$ cat src/rtl/food_placer.sv
// food_placer: picks a free playfield cell for the next food item.
// Random LFSR draws are tried first, and each in-range candidate is checked
// against the snake body through a valid/ready occupancy query. After
// MAX_TRIES failed attempts the block walks the grid row-major until it finds
// a free cell or proves that the grid is full.
module food_placer #(
  parameter int GRID_W    = 40,
  parameter int GRID_H    = 30,
  parameter int CW        = 6,
  parameter int MAX_TRIES = 64
) (
  input  logic          clk,
  input  logic          rst_n,
  input  logic          place_req,
  input  logic [9:0]    rnd_x,
  input  logic [9:0]    rnd_y,
  output logic          q_valid,
  input  logic          q_ready,
  output logic [CW-1:0] q_x,
  output logic [CW-1:0] q_y,
  input  logic          resp_valid,
  input  logic          resp_occupied,
  output logic [CW-1:0] food_x,
  output logic [CW-1:0] food_y,
  output logic          food_valid,
  output logic          busy,
  output logic          grid_full
);

  localparam logic [2:0] S_IDLE   = 3'd0;
  localparam logic [2:0] S_SAMPLE = 3'd1;
  localparam logic [2:0] S_QUERY  = 3'd2;
  localparam logic [2:0] S_WAIT   = 3'd3;
  localparam logic [2:0] S_SCAN   = 3'd4;
  localparam logic [2:0] S_SWAIT  = 3'd5;

  // One extra bit so a full CW-bit draw can be compared against the grid size.
  localparam logic [CW:0]   GW     = (CW+1)'(GRID_W);
  localparam logic [CW:0]   GH     = (CW+1)'(GRID_H);
  localparam logic [CW-1:0] LAST_X = CW'(GRID_W - 1);
  localparam logic [CW-1:0] LAST_Y = CW'(GRID_H - 1);
  localparam logic [7:0]    MAX_T  = 8'(MAX_TRIES);

  logic [2:0]    state;
  logic [7:0]    tries;
  logic [7:0]    tries_next;
  logic [CW-1:0] cx;
  logic [CW-1:0] cy;
  logic          in_range;
  logic          last_try;
  logic          last_x;
  logic          last_cell;
  logic          unused_rnd;

  // Only the low CW bits of each LFSR word form a candidate coordinate.
  assign cx         = rnd_x[CW-1:0];
  assign cy         = rnd_y[CW-1:0];
  assign unused_rnd = ^{rnd_x, rnd_y};
  assign in_range   = ({1'b0, cx} < GW) && ({1'b0, cy} < GH);

  // Range rejections and occupied answers share one attempt budget.
  assign tries_next = tries + 8'd1;
  assign last_try   = (tries_next == MAX_T);
  assign last_x     = (q_x == LAST_X);
  assign last_cell  = last_x && (q_y == LAST_Y);

  // Every state other than IDLE is part of a placement.
  assign busy = (state != S_IDLE);

  // Placement sequencer: random draws, occupancy handshake, scan fallback, commit.
  always_ff @(posedge clk or negedge rst_n) begin
    if (!rst_n) begin
      state      <= S_IDLE;
      tries      <= '0;
      q_valid    <= 1'b0;
      q_x        <= '0;
      q_y        <= '0;
      food_x     <= '0;
      food_y     <= '0;
      food_valid <= 1'b0;
      grid_full  <= 1'b0;
    end else begin
      case (state)
        S_IDLE: begin
          if (place_req) begin
            state      <= S_SAMPLE;
            food_valid <= 1'b0;
            grid_full  <= 1'b0;
            tries      <= '0;
          end
        end

        S_SAMPLE: begin
          if (in_range) begin
            q_x     <= cx;
            q_y     <= cy;
            q_valid <= 1'b1;
            state   <= S_QUERY;
          end else begin
            tries <= tries_next;
            if (last_try) begin
              q_x     <= '0;
              q_y     <= '0;
              q_valid <= 1'b1;
              state   <= S_SCAN;
            end
          end
        end

        S_QUERY: begin
          if (q_ready) begin
            q_valid <= 1'b0;
            state   <= S_WAIT;
          end
        end

        S_WAIT: begin
          if (resp_valid) begin
            if (!resp_occupied) begin
              food_x     <= q_x;
              food_y     <= q_y;
              food_valid <= 1'b1;
              state      <= S_IDLE;
            end else begin
              tries <= tries_next;
              if (last_try) begin
                q_x     <= '0;
                q_y     <= '0;
                q_valid <= 1'b1;
                state   <= S_SCAN;
              end else begin
                state <= S_SAMPLE;
              end
            end
          end
        end

        S_SCAN: begin
          if (q_ready) begin
            q_valid <= 1'b0;
            state   <= S_SWAIT;
          end
        end

        S_SWAIT: begin
          if (resp_valid) begin
            if (!resp_occupied) begin
              food_x     <= q_x;
              food_y     <= q_y;
              food_valid <= 1'b1;
              state      <= S_IDLE;
            end else if (last_cell) begin
              grid_full <= 1'b1;
              state     <= S_IDLE;
            end else begin
              if (last_x) begin
                q_x <= '0;
                q_y <= q_y + 1'b1;
              end else begin
                q_x <= q_x + 1'b1;
              end
              q_valid <= 1'b1;
              state   <= S_SCAN;
            end
          end
        end

        default: begin
          state   <= S_IDLE;
          q_valid <= 1'b0;
        end
      endcase
    end
  end

endmodule

$ cat config.mk
export PLATFORM = asap7
export DESIGN_NAME = food_placer
export DESIGN_NICKNAME = d
export VERILOG_FILES = /design/src/rtl/food_placer.sv
export SDC_FILE = /design/constraint.sdc
export NUM_CORES = 1
export LEC_CHECK = 0
export BUFFER_PORTS_ARGS = -buffer_cell BUFx4_ASAP7_75t_R
export CELL_PAD_IN_SITES_DETAIL_PLACEMENT = 1
export CELL_PAD_IN_SITES_GLOBAL_PLACEMENT = 1
export CORE_MARGIN = 1
export CORE_UTILIZATION = 45
export CORNER = BC
export CTS_CLUSTER_DIAMETER = 10
export CTS_CLUSTER_SIZE = 10
export DETAILED_ROUTE_END_ITERATION = 16
export GPL_TIMING_DRIVEN = 0
export PLACE_DENSITY = 0.79
export SYNTH_ARGS = -nofsm -noshare
export SYNTH_HDL_FRONTEND = slang
export SYNTH_SLANG_ARGS = --single-unit
$ cat constraint.sdc
# times in ps, capacitances in fF
create_clock -name clk -period 380 [get_ports clk]
set_input_delay 76 -clock clk [delete_from_list [all_inputs] [get_ports clk]]
set_output_delay 76 -clock clk [all_outputs]
set_load 3 [all_outputs]
==> results.toml, run 1 <==
[run_status]
status = "finished, final reports clean"

[cts]
htreeDepth = 2
clock_sinks = 38
cts_buffers = 5
clkSlewWorstSetupHoldPaths_ps = 26
postCtsSetupBuffers = 0
cts_buffer_depth = 2
cts_hold_buf = 0
clock-root-buffer = "BUFx2"
cts-resized-gates = 0
clock_latency_ps = 39
cts_tree = "built"

[placed_design]
preCtsSetupSlack_ps = 138
place_area_um2 = 42.5
dp_hpwl_um = 596
io_buffer_count = 45
gp_congestion = 0.524

[yosys]
yosys_warnings = 1
ys_seq_area_frac = 0.419
synthCells = 249
ys_ff_latch = 38
synth_area_um2 = 34.4
syn_avg_cell_area_um2 = 0.138
synth_cell_type_count = 39

[floorplanning]
start_util = 0.458
coreArea_um2 = 75.1
ios = 54
dieArea_um2 = 115
die_h_um = 10.7
row_count = 32
die_w_um = 10.7

[sta]
fin_ws_ps = 132
hold_violations = 0
worst_slew_pin_slew_ps = 69.1
tns_ps = 0
finalCritPeriodShare = 0.652
maxSlewHeadroom = 0.784
period_needed_ps = 248
whs_ps = 41.1
timing.fmax_ghz = 4.04
drv_slew = 0
setup_violations = 0
clock_skew_ps = 4.03
grt_setup_unrepaired = "no"

[global_route]
grt_pass1_vias = 2544
grt_max_degree = 39
overflow = 0
grt_first_pass_wirelength_um = 1200
grt_use_total = 0.0827

[worst_hold_path]
whs_path_depth = 1
min_path_type = "reg -> reg"

[critical_path]
rr_worst_depth = 5
crit_path_start_kind = "flip-flop"
end_kind = "output port"
path_class = "reg -> out"
crit_required_ps = 304
crit_path_max_fanout = 10
arrival_ps = 172

[detailed_routing]
routed_wl_um = 756
routed_via_density = 6.70
post_drt_wl_per_cell_um = 1.88
num_vias = 2699
drt_iter0_markers = 46
antenna_left = 0
first_pass_iters = 3
drcViolationCount = 0

[power]
peakVddDrop_mv = 4.01
power.density_nw_per_um2 = 22700
p_leak_nw = 21.7
total_power_mw = 0.981

[layout]
mostFrequentLayoutCell = "BUFx4"
drive_gt1_frac = 0.351
layout.nets = 364
mostFrequentLayoutCells = "BUFx4 (45), INVx1 (39), DFFASRHQNx1 (38), TIEHIx1 (38), NAND2x1 (23)"
fin_area_um2 = 43.3
syn2layout_area_growth_pct = 25.9
antennaDiodeCount = 0

[run]
drv_cap = 0
## cells by family after synthesis
family          synth area share
simple gates               0.229
fa+ha+maj                0.00382
other cells              0.00127
flops                      0.419
compound gates             0.257
buf+inv                   0.0755
xor+xnor                  0.0140
## critical path, cell delays in order, from the launching register on
cell and delay [ps]:
DFFASRHQNx1 50, BUFx6f 19, AND3x1 29, INVx1 13, BUFx4 23
## synthesized netlist by cell type
cell,number,share of area
INVx1,39,0.050
DFFASRHQNx1,38,0.42
NAND2x1,23,0.058
OA21x2,18,0.053
AO32x1,14,0.047
OR3x1,10,0.025
AND2x2,9,0.023
AO21x1,9,0.023
AND3x1,7,0.018
BUFx2,7,0.015
OA211x2,7,0.024
AOI21x1,6,0.020
OR4x1,6,0.018
AND4x1,5,0.015
NOR2x1,5,0.013
OAI21x1,5,0.017
AO22x1,4,0.015
OR2x2,4,0.010
OR2x4,3,0.010
OR5x1,3,0.010
AO221x1,2,0.0085
AO221x2,2,0.0093
AO33x2,2,0.0085
BUFx6f,2,0.0085
NAND3x1,2,0.0093
NOR3x1,2,0.0093
OA22x2,2,0.0085
XOR2x2,2,0.0093
AND4x2,1,0.0034
AO211x2,1,0.0068
AOI211x1,1,0.0051
AOI22x1,1,0.0042
BUFx3,1,0.0025
MAJx2,1,0.0038
OA31x2,1,0.0064
OR3x2,1,0.0030
OR3x4,1,0.0038
TIEHIx1,1,0.0013
XNOR2x2,1,0.0047
## per-stage QoR
| step | util | cells |
|---|---|---|
| final | 0.577 | 403 |
| after global placement | 0.565 | 395 |
| after global routing | 0.577 | 403 |
| after floorplan | - | 286 |
| after detailed placement | 0.565 | 395 |
| after CTS | 0.577 | 403 |
## layout make-up
class / instances / area [um^2]
tie cells: 38 / 1.66
flip-flops and latches: 38 / 14.4
plain buffers: 10 / 0.889
multi-input cells: 161 / 17.4
repair buffers: 45 / 4.59
inverters: 39 / 1.71
clock buffers: 8 / 0.846
well taps: 64 / 1.87
fillers: 547 / 31.8
## final timing paths
kind / from / to / slack [ps]
hold / removal: q_valid / q_valid / 41
hold reg to reg: q_valid / q_valid / 41
setup reg to reg: tries[0] / q_x[4] / 160
setup / recovery: state[1] / busy / 132
max in group asynchronous: rst_n / tries[0] / 315
min in group asynchronous: rst_n / food_y[1] / 46
## registers in the layout, summed over array words and instances (netlist names)
signal,cells
tries,8
food_x,6
food_y,6
q_x,6
q_y,6
state,3
food_valid,1
grid_full,1
q_valid,1
## power breakdown
group	total [mW]	internal (mW)	switching, mW	leakage, nW
Clock	0.0996	0.0507	0.0489	0.641
Sequential	0.295	0.236	0.0588	4.31
Combinational	0.587	0.290	0.297	16.8
Total	0.981	0.577	0.404	21.7
## metal layers
| layer | GRT usage | wire, um |
|---|---|---|
| M2 | 0.194 | 297 |
| M3 | 0.167 | 375 |
| M4 | 0.0251 | 61 |
| M5 | 0.0175 | 21 |
| M6 | 0 | 0 |
| M7 | 0 | 0 |
Note: power is estimated with default switching activity, not from simulation.
==> inputs of run 2 (changes only) <==
--- a/config.mk
+++ b/config.mk
@@ -5,17 +5,18 @@
 export SDC_FILE = /design/constraint.sdc
 export NUM_CORES = 1
 export LEC_CHECK = 0
+export ABC_AREA = 1
 export BUFFER_PORTS_ARGS = -buffer_cell BUFx4_ASAP7_75t_R
 export CELL_PAD_IN_SITES_DETAIL_PLACEMENT = 1
 export CELL_PAD_IN_SITES_GLOBAL_PLACEMENT = 1
 export CORE_MARGIN = 1
-export CORE_UTILIZATION = 45
+export CORE_UTILIZATION = 41
 export CORNER = BC
 export CTS_CLUSTER_DIAMETER = 10
 export CTS_CLUSTER_SIZE = 10
 export DETAILED_ROUTE_END_ITERATION = 16
 export GPL_TIMING_DRIVEN = 0
-export PLACE_DENSITY = 0.79
+export PLACE_DENSITY = 0.75
 export SYNTH_ARGS = -nofsm -noshare
 export SYNTH_HDL_FRONTEND = slang
 export SYNTH_SLANG_ARGS = --single-unit
==> constraint.sdc (replaced) <==
# times in ps, capacitances in fF
create_clock -name clk -period 199 [get_ports clk]
set_input_delay 39.8 -clock clk [delete_from_list [all_inputs] [get_ports clk]]
set_output_delay 39.8 -clock clk [all_outputs]
set_load 3 [all_outputs]
==> run 2 against run 1 <==
Net effect: the flow now finishes with violations (negative setup slack); non-clock buffer count rose by 55; register-to-register slack got worse by 160 ps; clock power rose by 66%; first-iteration DRC count rose by 85%; utilization fell by 0.18 points; largest power group unchanged; sequential power rose by 75%; via count rose by 13%; clock skew rose by 0.30 ps; area after synthesis rose by 19%; combinational power rose to 2.8 times the previous value.
==> results.toml, run 2 <==
[cts]
clock-root-buffer = "BUFx2"
cts_buffer_depth = 2
clkSlewWorstSetupHoldPaths_ps = 27
htreeDepth = 2
clock_sinks = 38
clock_latency_ps = 40
cts_tree = "built"
cts_buffers = 5

[critical_path]
arrival_ps = 228
crit_start = "state[2]"
end_kind = "flip-flop"
rr_endpoint = "q_y[1]"
cpMaxStageDelayCell = "DFFASRHQNx1"
rr_worst_depth = 9
crit_chain = "BUFx6f > BUFx6f > NAND2x2 > NOR2x2 > OAI21x1 > NAND2x2 > NAND3x2 > NOR2x2 > OAI22x1"
critPathMaxStageDelay_ps = 46
crit_required_ps = 225
cp_top_family = "simple AND/OR/NAND/NOR gates"
critical_path_buf_inv_count = 2
crit_path_start_kind = "flip-flop"
ff2ff_setup_slack_ps = -3
timing.rr.start = "state[2]"
path_class = "reg -> reg"
crit_path_max_fanout = 6

[detailed_routing]
antenna_left = 0
post_drt_wl_per_cell_um = 1.67
routed.top_layer = "M5"
drt_iter0_markers = 85
dr_wl_m4_um = 42
first_pass_iters = 2
num_vias = 3053
routed_via_density = 5.85
route.m3.wl_um = 441
m2Wirelength_um = 365
routed_wl_um = 871
drcViolationCount = 0

[sta]
hold_violations = 0
tns_ps = -3.60
maxSlewHeadroom = 0.761
grt_setup_unrepaired = "yes"
finalCritPeriodShare = 1.02
timing.fmax_ghz = 4.95
period_needed_ps = 202
fin_ws_ps = -3.08
drv_slew = 0
worst_slew_pin_slew_ps = 76.6
setup_violations = 3
clock_skew_ps = 4.33

[yosys]
synth_cell_type_count = 31
synth_area_leader_cell = "DFFASRHQNx1"
synth-async-reset-ratio = 1.00
yosysMostFrequentCell = "INVx1"
synth_top_area_frac = 0.353
synth_area_um2 = 40.8
synth_commonest_cells = "INVx1 (41), DFFASRHQNx1 (38), NAND2x1 (37)"
synthTopCellsByArea = "DFFASRHQNx1 (35%), NAND2x1 (7.9%), NOR2x1 (7.7%)"
syn_avg_cell_area_um2 = 0.133
ys_ff_latch = 38
ys_seq_area_frac = 0.353
ys.flop_type = "DFFASRHQNx1"
synthCells = 307
yosys_warnings = 1

[power]
p_leak_nw = 32.3
peakVddDrop_mv = 11.3
power.density_nw_per_um2 = 41900

[global_route]
grt_max_degree = 39
overflow = 0
grt_use_total = 0.0741
grt_first_pass_wirelength_um = 1420
grt_pass1_vias = 3040

[layout]
drive_gt1_frac = 0.400
antennaDiodeCount = 0
nFillCells = 724
syn2layout_area_growth_pct = 35.9
mostFrequentLayoutCells = "BUFx3 (47), BUFx4 (44), INVx1 (39)"
regMostFlops = "tries"
ff_latch_area_um2 = 14.4
multiInputGateArea_um2 = 23.0
layout.nets = 475
largest_register_ffs = 8
fin_cells = 522
mostFrequentLayoutCell = "BUFx3"

[placed_design]
dp_hpwl_um = 630
gp_congestion = 0.526
place_inst = 461
io_buffer_count = 45

[floorplanning]
start_util = 0.423
die_h_um = 12.0
die_w_um = 12.0
ios = 54
coreArea_um2 = 96.6
dieArea_um2 = 144
row_count = 36

[run_status]
violations = "negative setup slack"
status = "complete, but fails checks"

[worst_hold_path]
min_path_type = "in -> async"

[run]
drv_cap = 0
-- run 2: stage by stage --
stage                     area (um^2)  total power, mW   util  setup slack, ps  hold slack (ps)
after floorplan                  42.6             1.62      -            -1.71             22.9
after global placement           49.3             1.91  0.510            -16.8             37.6
after detailed placement         49.3             1.93  0.510            -16.9             38.5
after CTS                        53.4             2.26  0.553            -7.16             8.48
after global routing             55.5             2.41  0.575            -11.3             7.01
final                            55.5             2.33  0.575            -3.08             7.86
-- run 2: cells by family (layout without fill, tap and decap cells) --
| logic type | after synthesis | in the layout | share of synthesized area |
|---|---|---|---|
| AND/OR/NAND/NOR | 127 | 127 | 0.326 |
| other | 1 | 38 | 0.00107 |
| AO/OA/AOI/OAI | 76 | 76 | 0.208 |
| XOR/XNOR | 4 | 4 | 0.0157 |
| buffers and inverters | 61 | 167 | 0.0968 |
| flip-flops | 38 | 38 | 0.353 |
-- run 2: area by class of cell --
cell class | instances | share of cell area
Buffer | 12 | 0.0307
Clock buffer | 6 | 0.00972
Clock inverter | 2 | 0.00263
Inverter | 49 | 0.0433
Multi-Input combinational cell | 207 | 0.414
Sequential cell | 38 | 0.259
Tap cell | 72 | 0.0378
Tie cell | 38 | 0.0299
Timing Repair Buffer | 98 | 0.173
-- run 2: how the worst max path moves through the flow --
stage / endpoint / cells after the start / slack, ps
finish: q_y[1] / 9 / -3
global route: q_y[1] / 9 / -11
CTS: q_y[1] / 8 / -7
detailed placement: q_y[1] / 9 / -17
global placement: q_y[1] / 9 / -17
floorplan: q_y[1] / 9 / -2
-- run 2: per-layer routing --
metal  track usage  vias to the layer above
M1               -                     1221
M2           0.172                     1709
M3           0.153                       93
M4          0.0179                       30
M5          0.0163                        0
M6               0                        0
M7               0                        -
-- run 2: what timing repair did --
| item | in CTS | in global routing |
|---|---|---|
| gates resized for setup | 13 | 2 |
| endpoints found under the hold margin | 0 | 0 |
| pin swaps | 21 | 29 |
| gates cloned | 1 | 0 |
| hold buffers | 0 | 0 |
| setup endpoints to repair | 37 | 36 |
| setup buffers | 29 | 23 |
-- run 2: power breakdown --
group / total [mW] / switching (mW) / internal [mW]
Combinational: 1.65 / 0.889 / 0.758
Sequential: 0.517 / 0.0962 / 0.420
Clock: 0.165 / 0.102 / 0.0623
==> inputs of run 3 (changes only) <==
--- a/config.mk
+++ b/config.mk
@@ -15,8 +15,8 @@
 export CTS_CLUSTER_DIAMETER = 10
 export CTS_CLUSTER_SIZE = 10
 export DETAILED_ROUTE_END_ITERATION = 16
-export GPL_TIMING_DRIVEN = 0
 export PLACE_DENSITY = 0.75
+export SKIP_CTS_REPAIR_TIMING = 1
 export SYNTH_ARGS = -nofsm -noshare
 export SYNTH_HDL_FRONTEND = slang
 export SYNTH_SLANG_ARGS = --single-unit
==> run 3 against run 2 <==
Net effect: clock skew grew 0.45 ps; clock-buffer cell count grew 1; the run still ends with negative setup slack unresolved; critical path type unchanged; fmax shrank 4.4%; clock power grew 22%; total power grew 7.5%; cell count grew 1.5%; non-clock buffer count grew 8; via count grew 2.9%.
==> results.toml, run 3 (synthesis results as in run 2) <==
[sta]
worst_slew_pin_slew_ps = 81.6
whs_ps = 6.29
period_needed_ps = 211
finalCritPeriodShare = 1.06
grt_setup_unrepaired = "yes"
fin_ws_ps = -12.5
hold_violations = 0
timing.fmax_ghz = 4.73
tns_ps = -210
clock_skew_ps = 4.78
maxSlewHeadroom = 0.745
drv_slew = 0
setup_violations = 34

[run]
drv_cap = 0

[layout]
drive_gt1_frac = 0.424
antennaDiodeCount = 0
final_util = 0.587
ff_latch_area_um2 = 14.4
layout.nets = 483
syn2layout_area_growth_pct = 38.7
mostFrequentLayoutCells = "BUFx3 (60), BUFx4 (44), INVx1 (38), DFFASRHQNx1 (38), TIEHIx1 (38)"
multiInputGateArea_um2 = 23.3
mostFrequentLayoutCell = "BUFx3"
nFillCells = 725
regMostFlops = "tries"
largest_register_ffs = 8

[critical_path]
crit_start = "state[0]"
critPathMaxStageDelay_ps = 50
crit_path_max_fanout = 6
ff2ff_setup_slack_ps = -12
timing.rr.start = "state[0]"
path_class = "reg -> reg"
cpMaxStageDelayCell = "DFFASRHQNx1"
crit_required_ps = 226
rr_worst_depth = 9
crit_path_start_kind = "flip-flop"
crit_end = "q_y[1]"
crit_chain = "BUFx6f > BUFx3 > INVx6 > NAND3x2 > BUFx6f > AOI21x1 > NOR2x2 > NOR2x2 > OAI22x1"
end_kind = "flip-flop"
rr_endpoint = "q_y[1]"
arrival_ps = 238

[placed_design]
dp_hpwl_um = 680
preCtsSetupSlack_ps = -1.48
io_buffer_count = 45
gp_congestion = 0.542

[cts]
clock_latency_ps = 41
cts_buffers = 5
cts_tree = "built"
clkSlewWorstSetupHoldPaths_ps = 29
cts_buffer_depth = 2
htreeDepth = 2
clock-root-buffer = "BUFx2"
clock_sinks = 38

[global_route]
grt_pass1_vias = 3115
grt_use_total = 0.0740
grt_max_degree = 39
grt_first_pass_wirelength_um = 1430
overflow = 0

[power]
peakVddDrop_mv = 11.5
p_leak_nw = 33.1
power.density_nw_per_um2 = 44200
total_power_mw = 2.50

[detailed_routing]
antenna_left = 0
dr_wl_m4_um = 49
routed_wl_um = 914
routed.top_layer = "M5"
post_drt_wl_per_cell_um = 1.72
m2Wirelength_um = 368
num_vias = 3143
route.m3.wl_um = 472
drt_iter0_markers = 65
routed_via_density = 5.93
drcViolationCount = 0
first_pass_iters = 3

[worst_hold_path]
min_path_type = "in -> async"

[floorplanning]
row_count = 36
coreArea_um2 = 96.6
start_util = 0.423
die_h_um = 12.0
die_w_um = 12.0
dieArea_um2 = 144
ios = 54

[run_status]
violations = "negative setup slack"
status = "complete, but fails checks"
## run 3: metal layers
layer,vias to the layer above,GRT usage
M5,0,0.0185
M1,1238,-
M7,-,0
M4,32,0.0176
M3,124,0.154
M2,1749,0.168
M6,0,0
## run 3: worst min-delay path by stage
stage / start / endpoint / slack (ps) / cells past startpoint
after floorplan: rst_n / food_valid / 23 / 0
after global placement: q_y[3] / q_y[3] / 37 / 1
after detailed placement: q_y[3] / q_y[3] / 38 / 1
after CTS: rst_n / state[1] / 7 / 1
after global routing: rst_n / state[1] / 6 / 1
final: rst_n / state[1] / 6 / 1
## run 3: metrics by stage
step / instances / cell area, um^2
floorplan: 344 / 42.6
global placement: 501 / 52.7
detailed placement: 501 / 52.7
CTS: 509 / 53.6
global route: 530 / 56.7
finish: 530 / 56.7
## run 3: where the power goes
part	switching [mW]	internal [mW]
Clock	0.107	0.0941
Combinational	0.939	0.852
Sequential	0.0899	0.420
Total	1.14	1.37
## run 3: critical path, delay by kind of cell (launching register included)
family	cells	cell delay (ps)
AO/OA/AOI/OAI	2	23
flip-flops	1	50
buffers and inverters	4	58
AND/OR/NAND/NOR	3	61
## run 3: area by class of cell
class | instances | area share
multi-input combinational | 207 | 0.411
sequential | 38 | 0.254
inverter | 49 | 0.0432
clock buffer | 7 | 0.0136
tie | 38 | 0.0293
tap | 72 | 0.0371
clock inverter | 1 | 0.00154
timing repair buffer | 118 | 0.210
